==> src/rtl/id_stage_if.sv <==
// Fetch-to-decode-to-execute handshake bundle for the RV32I decode stage.
// The master side is the environment (fetch source and execute sink);
// the slave side is the decode stage itself.
interface id_stage_if #(
  parameter int XLEN = 32
);
  // Pipeline control
  logic            flush;

  // Fetch side
  logic            in_valid;
  logic            in_ready;
  logic [31:0]     in_instr;
  logic [XLEN-1:0] in_pc;

  // Execute side
  logic            out_valid;
  logic            out_ready;
  logic [15:0]     out_ctrl;
  logic [XLEN-1:0] out_imm;
  logic [4:0]      out_rs1;
  logic [4:0]      out_rs2;
  logic [4:0]      out_rd;
  logic [2:0]      out_funct3;
  logic [XLEN-1:0] out_pc;
  logic            out_illegal;

  modport master (
    output flush,
    output in_valid,
    output in_instr,
    output in_pc,
    output out_ready,
    input  in_ready,
    input  out_valid,
    input  out_ctrl,
    input  out_imm,
    input  out_rs1,
    input  out_rs2,
    input  out_rd,
    input  out_funct3,
    input  out_pc,
    input  out_illegal
  );

  modport slave (
    input  flush,
    input  in_valid,
    input  in_instr,
    input  in_pc,
    input  out_ready,
    output in_ready,
    output out_valid,
    output out_ctrl,
    output out_imm,
    output out_rs1,
    output out_rs2,
    output out_rd,
    output out_funct3,
    output out_pc,
    output out_illegal
  );
endinterface

==> src/rtl/id_stage.sv <==
// Registered RV32I instruction-decode stage.
// Decodes one instruction per cycle into a control bundle, a sign-extended
// immediate and register indices, with valid/ready handshaking, an optional
// 2-entry skid buffer, flush, illegal detection and optional M decode.
// Note: rst_n is active-high despite its name (1 = reset).
module id_stage #(
  parameter int XLEN     = 32,
  parameter bit ENABLE_M = 1'b1,
  parameter bit SKID     = 1'b1
) (
  input logic   clk,
  input logic   rst_n,
  id_stage_if.slave bus
);

  // Major opcodes
  localparam logic [6:0] OPC_OP     = 7'b0110011;
  localparam logic [6:0] OPC_OP_IMM = 7'b0010011;
  localparam logic [6:0] OPC_LOAD   = 7'b0000011;
  localparam logic [6:0] OPC_STORE  = 7'b0100011;
  localparam logic [6:0] OPC_BRANCH = 7'b1100011;
  localparam logic [6:0] OPC_JAL    = 7'b1101111;
  localparam logic [6:0] OPC_JALR   = 7'b1100111;
  localparam logic [6:0] OPC_LUI    = 7'b0110111;
  localparam logic [6:0] OPC_AUIPC  = 7'b0010111;

  // R-type funct7 classes
  localparam logic [6:0] F7_BASE = 7'b0000000;
  localparam logic [6:0] F7_ALT  = 7'b0100000;
  localparam logic [6:0] F7_MUL  = 7'b0000001;

  // funct3 values with special meaning
  localparam logic [2:0] F3_ADD = 3'b000;
  localparam logic [2:0] F3_SRL = 3'b101;
  localparam logic [2:0] F3_BEQ = 3'b000;
  localparam logic [2:0] F3_BNE = 3'b001;

  // Control bundle bit positions
  localparam int C_ALU_SRC_IMM = 4;
  localparam int C_REG_WRITE   = 5;
  localparam int C_MEM_TO_REG  = 6;
  localparam int C_MEM_WRITE   = 7;
  localparam int C_MEM_READ    = 8;
  localparam int C_BRANCH      = 9;
  localparam int C_JALR        = 10;
  localparam int C_JAL         = 11;
  localparam int C_BRANCH_NE   = 12;
  localparam int C_MUL         = 13;
  localparam int C_LUI         = 14;
  localparam int C_AUIPC       = 15;

  // One decoded instruction as it is held in the output or skid register
  typedef struct packed {
    logic [15:0]     ctrl;
    logic [XLEN-1:0] imm;
    logic [4:0]      rs1;
    logic [4:0]      rs2;
    logic [4:0]      rd;
    logic [2:0]      funct3;
    logic [XLEN-1:0] pc;
    logic            illegal;
  } bundle_t;

  logic [6:0]  opcode;
  logic [2:0]  funct3;
  logic [6:0]  funct7;
  logic [4:0]  rd_field;

  logic [31:0] imm_i;
  logic [31:0] imm_s;
  logic [31:0] imm_b;
  logic [31:0] imm_u;
  logic [31:0] imm_j;

  logic [15:0] ctrl_raw;
  logic [31:0] imm_sel;
  logic        illegal;
  logic        reg_write;
  bundle_t     dec;

  bundle_t     out_q;
  logic        out_valid_q;
  logic        in_ready_w;

  assign opcode   = bus.in_instr[6:0];
  assign funct3   = bus.in_instr[14:12];
  assign funct7   = bus.in_instr[31:25];
  assign rd_field = bus.in_instr[11:7];

  // Raw 32-bit immediates for each format; widened to XLEN by sign extension
  assign imm_i = {{20{bus.in_instr[31]}}, bus.in_instr[31:20]};
  assign imm_s = {{20{bus.in_instr[31]}}, bus.in_instr[31:25], bus.in_instr[11:7]};
  assign imm_b = {{19{bus.in_instr[31]}}, bus.in_instr[31], bus.in_instr[7],
                  bus.in_instr[30:25], bus.in_instr[11:8], 1'b0};
  assign imm_u = {bus.in_instr[31:12], 12'b0};
  assign imm_j = {{11{bus.in_instr[31]}}, bus.in_instr[31], bus.in_instr[19:12],
                  bus.in_instr[20], bus.in_instr[30:21], 1'b0};

  // Per-opcode control decode, immediate selection and illegal detection
  always_comb begin
    ctrl_raw = '0;
    imm_sel  = '0;
    illegal  = 1'b0;
    case (opcode)
      OPC_OP: begin
        if (funct7 == F7_BASE) begin
          ctrl_raw[3:0]         = {1'b0, funct3};
          ctrl_raw[C_REG_WRITE] = 1'b1;
        end else if (funct7 == F7_ALT) begin
          if (funct3 == F3_ADD || funct3 == F3_SRL) begin
            ctrl_raw[3:0]         = {1'b1, funct3};
            ctrl_raw[C_REG_WRITE] = 1'b1;
          end else begin
            illegal = 1'b1;
          end
        end else if (funct7 == F7_MUL && ENABLE_M) begin
          ctrl_raw[C_MUL]       = 1'b1;
          ctrl_raw[C_REG_WRITE] = 1'b1;
        end else begin
          illegal = 1'b1;
        end
      end
      OPC_OP_IMM: begin
        ctrl_raw[3:0]           = {(funct3 == F3_SRL) & funct7[5], funct3};
        ctrl_raw[C_ALU_SRC_IMM] = 1'b1;
        ctrl_raw[C_REG_WRITE]   = 1'b1;
        imm_sel                 = imm_i;
      end
      OPC_LOAD: begin
        ctrl_raw[C_ALU_SRC_IMM] = 1'b1;
        ctrl_raw[C_REG_WRITE]   = 1'b1;
        ctrl_raw[C_MEM_TO_REG]  = 1'b1;
        ctrl_raw[C_MEM_READ]    = 1'b1;
        imm_sel                 = imm_i;
      end
      OPC_STORE: begin
        ctrl_raw[C_ALU_SRC_IMM] = 1'b1;
        ctrl_raw[C_MEM_WRITE]   = 1'b1;
        imm_sel                 = imm_s;
      end
      OPC_BRANCH: begin
        ctrl_raw[C_BRANCH]    = 1'b1;
        ctrl_raw[C_BRANCH_NE] = (funct3 == F3_BNE);
        imm_sel               = imm_b;
        illegal               = (funct3 != F3_BEQ) && (funct3 != F3_BNE);
      end
      OPC_JAL: begin
        ctrl_raw[C_JAL]       = 1'b1;
        ctrl_raw[C_REG_WRITE] = 1'b1;
        imm_sel               = imm_j;
      end
      OPC_JALR: begin
        ctrl_raw[C_JALR]        = 1'b1;
        ctrl_raw[C_REG_WRITE]   = 1'b1;
        ctrl_raw[C_ALU_SRC_IMM] = 1'b1;
        imm_sel                 = imm_i;
      end
      OPC_LUI: begin
        ctrl_raw[C_LUI]       = 1'b1;
        ctrl_raw[C_REG_WRITE] = 1'b1;
        imm_sel               = imm_u;
      end
      OPC_AUIPC: begin
        ctrl_raw[C_AUIPC]     = 1'b1;
        ctrl_raw[C_REG_WRITE] = 1'b1;
        imm_sel               = imm_u;
      end
      default: begin
        illegal = 1'b1;
      end
    endcase
  end

  // Writes to x0 are dropped, illegal encodings carry no control, and rd is
  // only reported when something will actually be written back
  always_comb begin
    dec                  = '0;
    reg_write            = ctrl_raw[C_REG_WRITE] && (rd_field != 5'd0) && !illegal;
    dec.ctrl             = illegal ? 16'h0000 : ctrl_raw;
    dec.ctrl[C_REG_WRITE] = reg_write;
    dec.imm              = XLEN'($signed(imm_sel));
    dec.rs1              = bus.in_instr[19:15];
    dec.rs2              = bus.in_instr[24:20];
    dec.rd               = reg_write ? rd_field : 5'd0;
    dec.funct3           = funct3;
    dec.pc               = bus.in_pc;
    dec.illegal          = illegal;
  end

  generate
    if (SKID) begin : g_skid
      bundle_t skid_q;
      logic    skid_valid_q;
      logic    in_ready_q;
      logic    in_fire;
      logic    out_fire;

      assign in_fire  = bus.in_valid & in_ready_q;
      assign out_fire = out_valid_q & bus.out_ready;

      // Output register plus one skid entry; the skid entry refills the output
      // whenever the output drains, so order is kept across back-pressure
      always_ff @(posedge clk) begin
        if (rst_n) begin
          out_valid_q  <= 1'b0;
          skid_valid_q <= 1'b0;
          in_ready_q   <= 1'b0;
          out_q        <= '0;
          skid_q       <= '0;
        end else if (bus.flush) begin
          out_valid_q  <= 1'b0;
          skid_valid_q <= 1'b0;
          in_ready_q   <= 1'b1;
        end else if (out_fire || !out_valid_q) begin
          if (skid_valid_q) begin
            out_q        <= skid_q;
            out_valid_q  <= 1'b1;
            if (in_fire) begin
              skid_q <= dec;
            end
            skid_valid_q <= in_fire;
            in_ready_q   <= !in_fire;
          end else begin
            if (in_fire) begin
              out_q <= dec;
            end
            out_valid_q <= in_fire;
            in_ready_q  <= 1'b1;
          end
        end else if (in_fire) begin
          skid_q       <= dec;
          skid_valid_q <= 1'b1;
          in_ready_q   <= 1'b0;
        end
      end

      assign in_ready_w = in_ready_q;
    end else begin : g_noskid
      logic in_fire;
      logic out_fire;

      assign in_ready_w = !rst_n && (!out_valid_q || bus.out_ready);
      assign in_fire    = bus.in_valid & in_ready_w;
      assign out_fire   = out_valid_q & bus.out_ready;

      // Single output register; a simultaneous in/out transfer replaces it
      always_ff @(posedge clk) begin
        if (rst_n) begin
          out_valid_q <= 1'b0;
          out_q       <= '0;
        end else if (bus.flush) begin
          out_valid_q <= 1'b0;
        end else if (in_fire) begin
          out_q       <= dec;
          out_valid_q <= 1'b1;
        end else if (out_fire) begin
          out_valid_q <= 1'b0;
        end
      end
    end
  endgenerate

  assign bus.in_ready    = in_ready_w;
  assign bus.out_valid   = out_valid_q;
  assign bus.out_ctrl    = out_q.ctrl;
  assign bus.out_imm     = out_q.imm;
  assign bus.out_rs1     = out_q.rs1;
  assign bus.out_rs2     = out_q.rs2;
  assign bus.out_rd      = out_q.rd;
  assign bus.out_funct3  = out_q.funct3;
  assign bus.out_pc      = out_q.pc;
  assign bus.out_illegal = out_q.illegal;

endmodule

==> src/flat_wrapper.sv <==
// flat-port wrapper written by rule: the top's interface ports become plain ports
module id_stage_flat 
#(
  parameter int XLEN     = 32,
  parameter bit ENABLE_M = 1'b1,
  parameter bit SKID     = 1'b1
)
  (clk, rst_n, bus_flush, bus_in_valid, bus_in_instr, bus_in_pc, bus_out_ready, bus_in_ready, bus_out_valid, bus_out_ctrl, bus_out_imm, bus_out_rs1, bus_out_rs2, bus_out_rd, bus_out_funct3, bus_out_pc, bus_out_illegal);
  id_stage_if #(.XLEN(XLEN)) bus_i ();
  input logic clk;
  input logic rst_n;
  input wire logic [$bits(bus_i.flush)-1:0] bus_flush;
  input wire logic [$bits(bus_i.in_valid)-1:0] bus_in_valid;
  input wire logic [$bits(bus_i.in_instr)-1:0] bus_in_instr;
  input wire logic [$bits(bus_i.in_pc)-1:0] bus_in_pc;
  input wire logic [$bits(bus_i.out_ready)-1:0] bus_out_ready;
  output wire logic [$bits(bus_i.in_ready)-1:0] bus_in_ready;
  output wire logic [$bits(bus_i.out_valid)-1:0] bus_out_valid;
  output wire logic [$bits(bus_i.out_ctrl)-1:0] bus_out_ctrl;
  output wire logic [$bits(bus_i.out_imm)-1:0] bus_out_imm;
  output wire logic [$bits(bus_i.out_rs1)-1:0] bus_out_rs1;
  output wire logic [$bits(bus_i.out_rs2)-1:0] bus_out_rs2;
  output wire logic [$bits(bus_i.out_rd)-1:0] bus_out_rd;
  output wire logic [$bits(bus_i.out_funct3)-1:0] bus_out_funct3;
  output wire logic [$bits(bus_i.out_pc)-1:0] bus_out_pc;
  output wire logic [$bits(bus_i.out_illegal)-1:0] bus_out_illegal;
  assign bus_i.flush = bus_flush;
  assign bus_i.in_valid = bus_in_valid;
  assign bus_i.in_instr = bus_in_instr;
  assign bus_i.in_pc = bus_in_pc;
  assign bus_i.out_ready = bus_out_ready;
  assign bus_in_ready = bus_i.in_ready;
  assign bus_out_valid = bus_i.out_valid;
  assign bus_out_ctrl = bus_i.out_ctrl;
  assign bus_out_imm = bus_i.out_imm;
  assign bus_out_rs1 = bus_i.out_rs1;
  assign bus_out_rs2 = bus_i.out_rs2;
  assign bus_out_rd = bus_i.out_rd;
  assign bus_out_funct3 = bus_i.out_funct3;
  assign bus_out_pc = bus_i.out_pc;
  assign bus_out_illegal = bus_i.out_illegal;
  id_stage #(.XLEN(XLEN), .ENABLE_M(ENABLE_M), .SKID(SKID)) u_core (.clk(clk), .rst_n(rst_n), .bus(bus_i));
endmodule
==> config.mk <==
export PLATFORM = asap7
export DESIGN_NAME = id_stage_flat
export DESIGN_NICKNAME = d
export VERILOG_FILES = /design/src/rtl/id_stage_if.sv /design/src/rtl/id_stage.sv /design/src/flat_wrapper.sv
export SDC_FILE = /design/constraint.sdc
export NUM_CORES = 1
export LEC_CHECK = 0
export BUFFER_PORTS_ARGS = -buffer_cell BUFx2_ASAP7_75t_R
export CORE_MARGIN = 1
export CORE_UTILIZATION = 52
export CORNER = WC
export DETAILED_ROUTE_END_ITERATION = 6
export HOLD_SLACK_MARGIN = 15.0
export MAX_ROUTING_LAYER = M5
export PLACE_DENSITY = 0.78
export SETUP_SLACK_MARGIN = 2.0
export SYNTH_ARGS = -nofsm -noshare
export SYNTH_HDL_FRONTEND = slang
export SYNTH_SLANG_ARGS = --single-unit
==> constraint.sdc <==
# times in ps, capacitances in fF
create_clock -name clk -period 365 [get_ports clk]
set_input_delay 18.25 -clock clk [delete_from_list [all_inputs] [get_ports clk]]
set_output_delay 18.25 -clock clk [all_outputs]
set_load 2 [all_outputs]
==> metrics, run 1 <==
Yosys cell types=38; synthesis-to-layout area growth=33.3%; Routed WL=4090 um; DR vias=12.7k; post-synthesis sequential area ratio=39.8%; Iteration-0 DRC Markers=348; H-Tree Depth=4; Synth Flop Type=DFFHQNx1; Worst Path Required=471 ps; status=complete, but fails checks; Vias/cell=7.69; M3 Resource Use GR=approximately a quarter; arrival time of the worst setup path=538 ps; ANT nets after route=0; Fmax achieved=2310 MHz; WHS=18.7 ps; Max Slew Vio Count=0; maxcap violations=0; die footprint=351 um^2; Sink Count=199; Clock Path Buffers=2; M2 usage=between 20 and 30%; die height=~19 um; Synth Register Bits=199; Slew @ Worst Pin=202 ps; Worst Hold Class=in2reg; Placement Setup Slack=-53.5 ps; CP max FO=7; reg2reg setup slack=-68 ps; vias in the first global route=11.0k; Final Wtd Congestion=about 0.60; fraction of layout cells with a size suffix above 1=a little over half; synthesized area per cell=0.127 um^2; Syn Std Cell Area=roughly 150 um^2; footprint of the multi-input gates=68.1 um^2; Worst Slack Setup Final=-67.8 ps; Final HPWL DP=2210 um; largest net degree at the start of global routing=72; Initial Util=53.1%; CTS tree=built; WP buf/inv=1; crit-path most repeated cell=OA21x2; clk slew on worst S/H paths=31 ps; power per cell area=5790 nW/um^2; peak supply drop=0.00379 V; Core Area=275 um^2; min cycle time layout=433 ps; Syn Inst Count=1151; final hold viol count=0; CP Capture Type=flop; CP Cell Sequence=OA21x2 > OR4x2 > BUFx6f > OR5x1 > OA21x2 > NOR2x1; Die Width=18.7 um; DRC viols=0; P_leak=around 2.9 uW; CP startpoint kind=flop; Post-synth ARST share=0%; DR pass1 iterations=4; Num CTS Buffers=17; GR peak layer=M2; failing checks=setup timing; Ant. Diodes=0; GRT Total Usage=16.5%; crit path kind=reg2reg; Ys Warns=1; Wirelength per Cell=2.48 um; syn_nets=1220; M4 Use GR=~3.2%; Setup Skew=about 11 ps; FILL cells=~1.1k; Setup-failing EPs final=195; slowest stage cell, crit path=DFFHQNx3; Final nets=approximately 1.6k; Slew HR=36.7%; IO buf count=around 170; Tcrit/Tclk final=119%; CTS root buf=BUFx4; global route overflow=0; FP Rows=approximately 60; cell family with most CP delay=simple AND/OR/NAND/NOR gates; first-pass GRT wire length=5720 um; slowest stage delay, CP=114 ps; # IOs=170; Sequential cell area=58.1 um^2; worst skew pair latency=131 ps; RSZ-0062 raised after global routing=yes
-- Yosys cell counts, drive strengths merged, types with 7 or more instances --
cell / number / share of area, %
AND4: 9 / 0.63
OA211: 151 / 12
OR5: 7 / 0.57
OAI21: 13 / 1.0
OA21: 43 / 3.0
OR2: 10 / 0.60
AND3: 10 / 0.60
DFFHQN: 199 / 40
NOR2: 19 / 1.1
AND2: 11 / 0.66
BUF: 193 / 9.9
INV: 159 / 4.8
OR3: 30 / 1.8
AO22: 7 / 0.63
AO32: 17 / 1.4
AOI211: 55 / 6.6
AO221: 19 / 1.9
OR4: 21 / 1.5
AO21: 31 / 1.9
NAND2: 130 / 7.8
-- sequential cells by signal (all words and copies together) (netlist names) --
signal / cells
u_core.bus.out_imm: 32
u_core.bus.in_ready: 1
u_core.bus.out_funct3: 3
u_core.bus.out_rs2: 5
u_core.g_skid.skid_valid_q: 1
u_core.g_skid.skid_q: 98
u_core.bus.out_rs1: 5
u_core.bus.out_pc: 32
u_core.bus.out_rd: 5
u_core.bus.out_valid: 1
u_core.bus.out_ctrl: 15
u_core.bus.out_illegal: 1
-- cells in the final DEF (no fill, tap or decap), drive strengths merged, types with 9 or more instances in the layout --
cell type	count
AO32	17
OR4	21
AO221	19
DFFHQN	199
AND2	12
AND3	10
NOR2	20
OA211	151
NAND2	130
BUF	554
OA21	43
AO21	31
CKINVDC	10
INV	163
AND4	9
OR2	10
OR3	30
OAI21	13
AOI211	55
-- through the flow --
stage	util [%]	power (uW)	cells	area [um^2]	setup TNS, ps
after global routing	70.8	1150	1650	194	-9208
final	70.8	1130	1650	194	-8135
after CTS	67.9	1110	1599	187	-7422
after detailed placement	57.1	659	1342	157	-8137
after floorplan	-	621	1151	148	-3183
after global placement	57.1	658	1342	157	-7640
-- worst reg2reg max path: cells and delay by family, from the launching register on --
kind | cells | stage delay [ps]
flip-flops | 1 | 114
buffers and inverters | 1 | 50
AND/OR/NAND/NOR | 3 | 173
AO/OA/AOI/OAI | 2 | 72
-- metal layers --
metal,vias up,routed length [um]
M7,-,0
M6,0,0
M5,0,127
M4,157,575
M3,1165,2010
M2,6743,1370
M1,4619,-
-- kinds of logic after synthesis --
| logic type | count (synthesis) | share of synthesized area, % |
|---|---|---|
| adders and majority gates | 1 | 0.0900 |
| buffers and inverters | 352 | 14.7 |
| and+or+nand+nor | 251 | 15.6 |
| AOI/OAI and AO/OA | 347 | 29.7 |
| xor gates and xnor gates | 1 | 0.110 |
| DFF | 199 | 39.8 |
-- final timing paths --
kind                                   start                        to  depth (start not counted)
setup reg to reg  u_core.g_skid.skid_valid_q  u_core.g_skid.skid_q[97]                          6
hold reg to reg        u_core.bus.out_rs1[2]     u_core.bus.out_rs1[2]                          1
hold / removal                 bus_in_pc[12]  u_core.g_skid.skid_q[13]                          5
setup / recovery  u_core.g_skid.skid_valid_q  u_core.g_skid.skid_q[97]                          6
-- where the power goes --
part / switching (uW) / internal [uW]
combinational: 76.1 / 84.2
clock: 230 / 202
sequential: 7.64 / 524
total: 313 / 810
-- final cells by class --
| cell class | count | area share, % |
|---|---|---|
| Clock buffer | 18 | 1.96 |
| Sequential cell | 199 | 29.9 |
| Timing Repair Buffer | 536 | 25.7 |
| Clock inverter | 14 | 2.01 |
| Tap cell | 122 | 1.83 |
| Inverter | 159 | 3.66 |
| Multi-Input combinational cell | 602 | 35.0 |
-- timing repair --
item                                    CTS  global route
gates cloned                             19            17
pin swaps                                30            40
hold endpoints to repair                188            23
hold buffers                            185            23
gates resized for setup                 102            93
endpoints found under the setup margin  197           199
setup buffers                            21            18
No activity file was read; power rests on OpenSTA's default activity.
==> inputs of run 2 (changes only) <==
--- a/config.mk
+++ b/config.mk
@@ -5,14 +5,15 @@
 export SDC_FILE = /design/constraint.sdc
 export NUM_CORES = 1
 export LEC_CHECK = 0
-export BUFFER_PORTS_ARGS = -buffer_cell BUFx2_ASAP7_75t_R
 export CORE_MARGIN = 1
-export CORE_UTILIZATION = 52
+export CORE_UTILIZATION = 55
 export CORNER = WC
+export CTS_CLUSTER_SIZE = 40
 export DETAILED_ROUTE_END_ITERATION = 6
+export DONT_BUFFER_PORTS = 1
 export HOLD_SLACK_MARGIN = 15.0
 export MAX_ROUTING_LAYER = M5
-export PLACE_DENSITY = 0.78
+export PLACE_DENSITY = 0.76
 export SETUP_SLACK_MARGIN = 2.0
 export SYNTH_ARGS = -nofsm -noshare
 export SYNTH_HDL_FRONTEND = slang
==> metrics, run 2 (same netlist as run 1, synthesis figures left out) <==
Setup-failing EPs final=195 (unchanged); Clock Path Buffers=2 (unchanged); failing checks=setup timing; H-Tree Depth=4 (unchanged); Power, Total=1120 uW (-0.85%); DRC viols=0 (unchanged); IO buf count=0 (-100%); peak supply drop=0.00490 V (+29%); # IOs=170 (unchanged); max reg flops=98 (unchanged); Core Area=263 um^2 (-4.2%); Iteration-0 DRC Markers=292 (-16%); fraction of layout cells with a size suffix above 1=46.8% (-7.1 points); Slew @ Worst Pin=204 ps (+1.16 ps); CP startpoint kind=flop; reg2reg path depth=6 (unchanged); Worst Hold Class=in2reg; global route overflow=0 (unchanged); placed insts=1147 (-15%); Num CTS Buffers=17 (unchanged); CP max FO=13 (+6); routed wl M4=423 um (-26%); first-pass GRT wire length=5210 um (-9.0%); Die Width=18.3 um (-2.5%); worst skew pair latency=128 ps (-4 ps); DR vias=11.3k (-11%); die footprint=334 um^2 (-4.9%); maxcap violations=0 (unchanged); ANT nets after route=0 (unchanged); CTS tree=built; Hold EP=u_core.g_skid.skid_q[41]; Vias/cell=7.67 (-0.24%); Max Slew Vio Count=0 (unchanged); Worst Path Required=470 ps (about the same); Final HPWL DP=2070 um (-6.5%); worst hold path startpoint=bus_in_instr[20]; reg2reg start=u_core.g_skid.skid_valid_q; power per cell area=6440 nW/um^2 (+11%); final hold viol count=0 (unchanged); Slew HR=36.4% (-0.36 points); Fmax achieved=2370 MHz (+2.7%); M2 Wirelength=1220 um (-11%); Tcrit/Tclk final=115% (-3.1 points); clk slew on worst S/H paths=30 ps (about the same); Worst Slack Setup Final=-56.5 ps (+11.3 ps); Sink Count=199 (unchanged); crit path kind=reg2reg; GRT Total Usage=15.3% (-1.1 points); Final Wtd Congestion=0.592 (-1.6%); CTS root buf=BUFx4; Wirelength per Cell=2.35 um (-5.1%); commonest non-fill, non-tap cells in the layout=317 x BUFx2, 198 x DFFHQNx1, 157 x INVx1; most common cell after layout, fill and taps aside=BUFx2; min cycle time layout=422 ps (-11.3 ps); setup TNS=-7271 ps (+863 ps); P_leak=2.36 uW (-19%); Final nets=1413 (-11%); Initial Util=55.4% (+2.3 points); Post-Route Utilization=65.9% (-4.9 points); M3 WL=1690 um (-16%); Routed WL=3470 um (-15%); reg2reg setup slack=-57 ps (+11 ps); die height=18.3 um (-2.5%); DR pass1 iterations=4 (unchanged); FP Rows=60 (-1.6%); Post-Layout Cell Count=1477 (-10%); synthesis-to-layout area growth=18.9%; vias in the first global route=10.0k (-9.1%); final instance area=173 um^2 (-11%); CP Capture Type=flop; RSZ-0062 raised after global routing=yes; DP Area=142 um^2 (-9.5%); Top reg by flops=u_core.g_skid.skid_q; largest net degree at the start of global routing=89 (+24%); hold path cells=4 (-1); status=complete, but fails checks; arrival time of the worst setup path=526 ps (-12 ps); Setup Skew=9.45 ps (-1.05 ps); Ant. Diodes=0 (unchanged); Worst R2R End=u_core.g_skid.skid_q[9]
==> run 2: changes by cell type in the layout (fill, tap and decap cells not counted), moves of 4 or more <==
cell / delta
BUFx10: +4
BUFx12f: -23
BUFx2: -102
BUFx4: -8
BUFx6f: -34
NAND2x1: +14
NAND2x2: -14
==> run 2: power breakdown <==
part | switching [uW] | total [uW] | internal [uW]
sequential | 7.41 | 532 | 524
clock | 208 | 459 | 252
combinational | 65.2 | 125 | 58.3
total | 280 | 1120 | 834
==> run 2: how the worst max path moves through the flow <==
stage	to	slack, ps	startpoint	cells after the start
after floorplan	u_core.g_skid.skid_q[96]	-36	u_core.g_skid.skid_valid_q	6
after global placement	u_core.bus.out_imm[30]	-57	u_core.g_skid.skid_valid_q	6
after detailed placement	u_core.bus.out_imm[27]	-65	u_core.g_skid.skid_valid_q	6
after CTS	u_core.g_skid.skid_q[16]	-48	u_core.g_skid.skid_valid_q	6
after global routing	u_core.g_skid.skid_q[9]	-60	u_core.g_skid.skid_valid_q	6
final	u_core.g_skid.skid_q[9]	-57	u_core.g_skid.skid_valid_q	6
==> run 2: final cells by class <==
class	instances	area [um^2]
fillers	1142	89.9
multi-input cells	601	66.8
flip-flops and latches	199	58.1
repair buffers	366	30.3
inverters	159	7.03
clock buffers	22	5.09
well taps	120	3.50
clock inverters	10	2.62
==> run 2: repair_timing <==
| action | CTS | global route |
|---|---|---|
| hold buffers | 238 | 50 |
| setup buffers | 4 | 2 |
| pin swaps | 6 | 5 |
| gates cloned | 3 | 1 |
| resized for setup | 24 | 16 |
| hold endpoints to repair | 198 | 110 |
| setup endpoints to repair | 195 | 196 |
==> run 2: per-stage QoR <==
stage / hold slack, ps / worst slack (ps)
final: 19.5 / -56.5
after global routing: 15.0 / -60.2
after CTS: -111 / -48.5
after detailed placement: 13.4 / -65.3
after global placement: 13.1 / -57.0
after floorplan: 12.0 / -35.8
==> run 2: critical path, cell delays in order, from the launching register on <==
cell and delay (ps):
DFFHQNx3 109, OA21x2 38, OR4x2 91, BUFx4f 50, BUFx6f 41, NAND2x1 22, OA211x2 43
==> run 2: metal layers <==
metal | GRT usage [%] | share of wire, % | up-vias
M2 | 27.3 | 35 | 6004
M1 | - | - | 4277
M3 | 23.4 | 49 | 918
M6 | - | 0 | 0
M5 | 3.36 | 3.8 | 0
M7 | - | 0 | -
M4 | 3.42 | 12 | 128
==> inputs of run 3 (changes only) <==
--- a/config.mk
+++ b/config.mk
@@ -5,15 +5,17 @@
 export SDC_FILE = /design/constraint.sdc
 export NUM_CORES = 1
 export LEC_CHECK = 0
+export CELL_PAD_IN_SITES_DETAIL_PLACEMENT = 1
+export CELL_PAD_IN_SITES_GLOBAL_PLACEMENT = 1
 export CORE_MARGIN = 1
-export CORE_UTILIZATION = 55
+export CORE_UTILIZATION = 45
 export CORNER = WC
 export CTS_CLUSTER_SIZE = 40
 export DETAILED_ROUTE_END_ITERATION = 6
 export DONT_BUFFER_PORTS = 1
 export HOLD_SLACK_MARGIN = 15.0
 export MAX_ROUTING_LAYER = M5
-export PLACE_DENSITY = 0.76
+export PLACE_DENSITY_LB_ADDON = 0.1
 export SETUP_SLACK_MARGIN = 2.0
 export SYNTH_ARGS = -nofsm -noshare
 export SYNTH_HDL_FRONTEND = slang
==> metrics, run 3 (same netlist as run 1, synthesis figures left out) <==
GRT Total Usage=14.0% (-1.3 points); CTS tree=built; fraction of layout cells with a size suffix above 1=48.6% (+1.8 points); peak supply drop=0.00289 V (-41%); Top reg by flops=u_core.g_skid.skid_q; proportion of power drawn by combinational gates=12.0% (+0.8 points); M2 Wirelength=1540 um (+26%); Iteration-0 DRC Markers=333 (+14%); CP max FO=8 (-5); commonest non-fill, non-tap cells in the layout=340 x BUFx2, 198 x DFFHQNx1, 157 x INVx1; M4 Use GR=3.22% (-0.20 points); Wirelength per Cell=2.52 um (+7.2%); Slew @ Worst Pin=139 ps (-64.9 ps); FP Rows=66 (+10%); DR vias=11.2k (-1.0%); CP Cell Sequence=OA21x2 > OR4x1 > BUFx6f > OR4x1 > OA21x2 > NOR2x1; largest net degree at the start of global routing=89 (unchanged); clk slew on worst S/H paths=28 ps (-2 ps); Slew HR=56.7% (+20 points); die footprint=400 um^2 (+20%); power per cell area=6050 nW/um^2 (-6.0%); worst skew pair latency=129 ps (about the same); crit path kind=reg2reg; Clock Path Buffers=2 (unchanged); Sink Count=199 (unchanged); synthesis-to-layout area growth=19.9%; status=complete, but fails checks; routed wl M4=298 um (-30%); Clock power frac=37.7% (-3.4 points); # IOs=170 (unchanged); Ant. Diodes=0 (unchanged); slowest stage cell, crit path=DFFHQNx3; Final Wtd Congestion=0.593 (+0.14%); Fmax achieved=2400 MHz (+1.1%); min cycle time layout=417 ps (-4.40 ps); Power, Total=1060 uW (-5.2%); Final HPWL DP=2230 um (+7.9%); Routed WL=3820 um (+10%); ANT nets after route=0 (unchanged); WP buf/inv=1 (-1); P_leak=2.42 uW (+2.6%); power share of the sequential group=50.3% (+2.7 points); Initial Util=45.7% (-9.7 points); failing checks=hold timing, setup timing; CP Capture Type=flop; Net Sw Frac=24.5% (-0.62 points); WHS=-119 ps (-139 ps); Vias/cell=7.40 (-3.6%); global route overflow=0 (unchanged); cell family with most CP delay=simple AND/OR/NAND/NOR gates; arrival time of the worst setup path=520 ps (-7 ps); IO buf count=0 (unchanged); Setup-failing EPs final=195 (unchanged); maxcap violations=0 (unchanged); RSZ-0062 raised after global routing=yes; DR pass1 iterations=4 (unchanged); M2 usage=25.3% (-1.9 points); Tcrit/Tclk final=114% (-1.2 points); total net switching power=259 uW (-7.6%); Setup Skew=8.76 ps (-0.683 ps); Worst Path Required=468 ps (-2 ps); reg2reg start=u_core.g_skid.skid_valid_q; FILL cells=2266 (+98%); Worst Slack Setup Final=-52.1 ps (+4.40 ps); Core Area=319 um^2 (+21%); M3 WL=1890 um (+12%); Max Slew Vio Count=0 (unchanged); Worst Hold Class=in2reg; max reg flops=98 (unchanged); worst hold path startpoint=rst_n; M3 Resource Use GR=21.3% (-2.1 points); Internal Power=797 uW (-4.5%); final hold viol count=75 (+75); Num CTS Buffers=17 (unchanged); die height=20.0 um (+9.4%); vias in the first global route=10.2k (+1.2%); first-pass GRT wire length=5520 um (+6.0%); H-Tree Depth=4 (unchanged); GR peak layer=M2; Final nets=1441 (+2.0%); Placement Setup Slack=-37.1 ps (+28.3 ps); Die Width=20.0 um (+9.4%); slowest stage delay, CP=110 ps (about the same); CTS root buf=BUFx4; most common cell after layout, fill and taps aside=BUFx2; CP startpoint kind=flop; CP startpoint=u_core.g_skid.skid_valid_q; DRC viols=0 (unchanged)
==> run 3: timing repair <==
action | in CTS | in global routing
pin swaps | 1 | 16
endpoints found under the setup margin | 193 | 196
resized for setup | 22 | 41
setup buffers | 2 | 10
cloned | 5 | 7
hold buffers | 239 | 70
endpoints found under the hold margin | 198 | 114
==> run 3: layout make-up <==
| cell class | instances | area [um^2] | share of cell area (%) |
|---|---|---|---|
| Timing Repair Buffer | 393 | 33.0 | 18.9 |
| Sequential cell | 199 | 58.1 | 33.2 |
| Tap cell | 132 | 3.85 | 2.20 |
| Multi-Input combinational cell | 602 | 67.8 | 38.8 |
| Clock inverter | 8 | 0.714 | 0.408 |
| Inverter | 159 | 7.01 | 4.01 |
| Clock buffer | 23 | 4.52 | 2.58 |
==> run 3: stage by stage <==
stage / utilization [%] / cell area [um^2] / TNS (ps) / cells
final: 54.8 / 175 / -6298 / 1516
after global routing: 54.8 / 175 / -8200 / 1516
after CTS: 52.1 / 166 / -5709 / 1430
after detailed placement: 44.5 / 142 / -5047 / 1153
after global placement: 44.5 / 142 / -4325 / 1153
after floorplan: - / 148 / -3183 / 1151
==> run 3: path summary, 6_finish.rpt <==
path                            cells past startpoint  slack, ps                       end
worst max-delay path                                6        -52  u_core.g_skid.skid_q[96]
worst min-delay path                                1       -119  u_core.bus.out_funct3[2]
worst max register to register                      6        -52  u_core.g_skid.skid_q[96]
worst min register to register                      1         85    u_core.bus.out_ctrl[8]
==> run 3: power groups by stage <==
stage	clock [uW]	combinational (uW)	sequential (uW)
6_report	399	127	533
3_3_place_gp	0	69.9	551
3_5_place_dp	0	70.0	551
5_1_grt	417	133	533
4_1_cts	403	113	533
2_1_floorplan	0	71.2	549
==> run 3: layer usage <==
layer,vias up,part of all wire (%)
M7,-,0
M6,0,0
M5,0,2.4
M4,117,7.8
M3,551,49
M2,6212,40
M1,4332,-
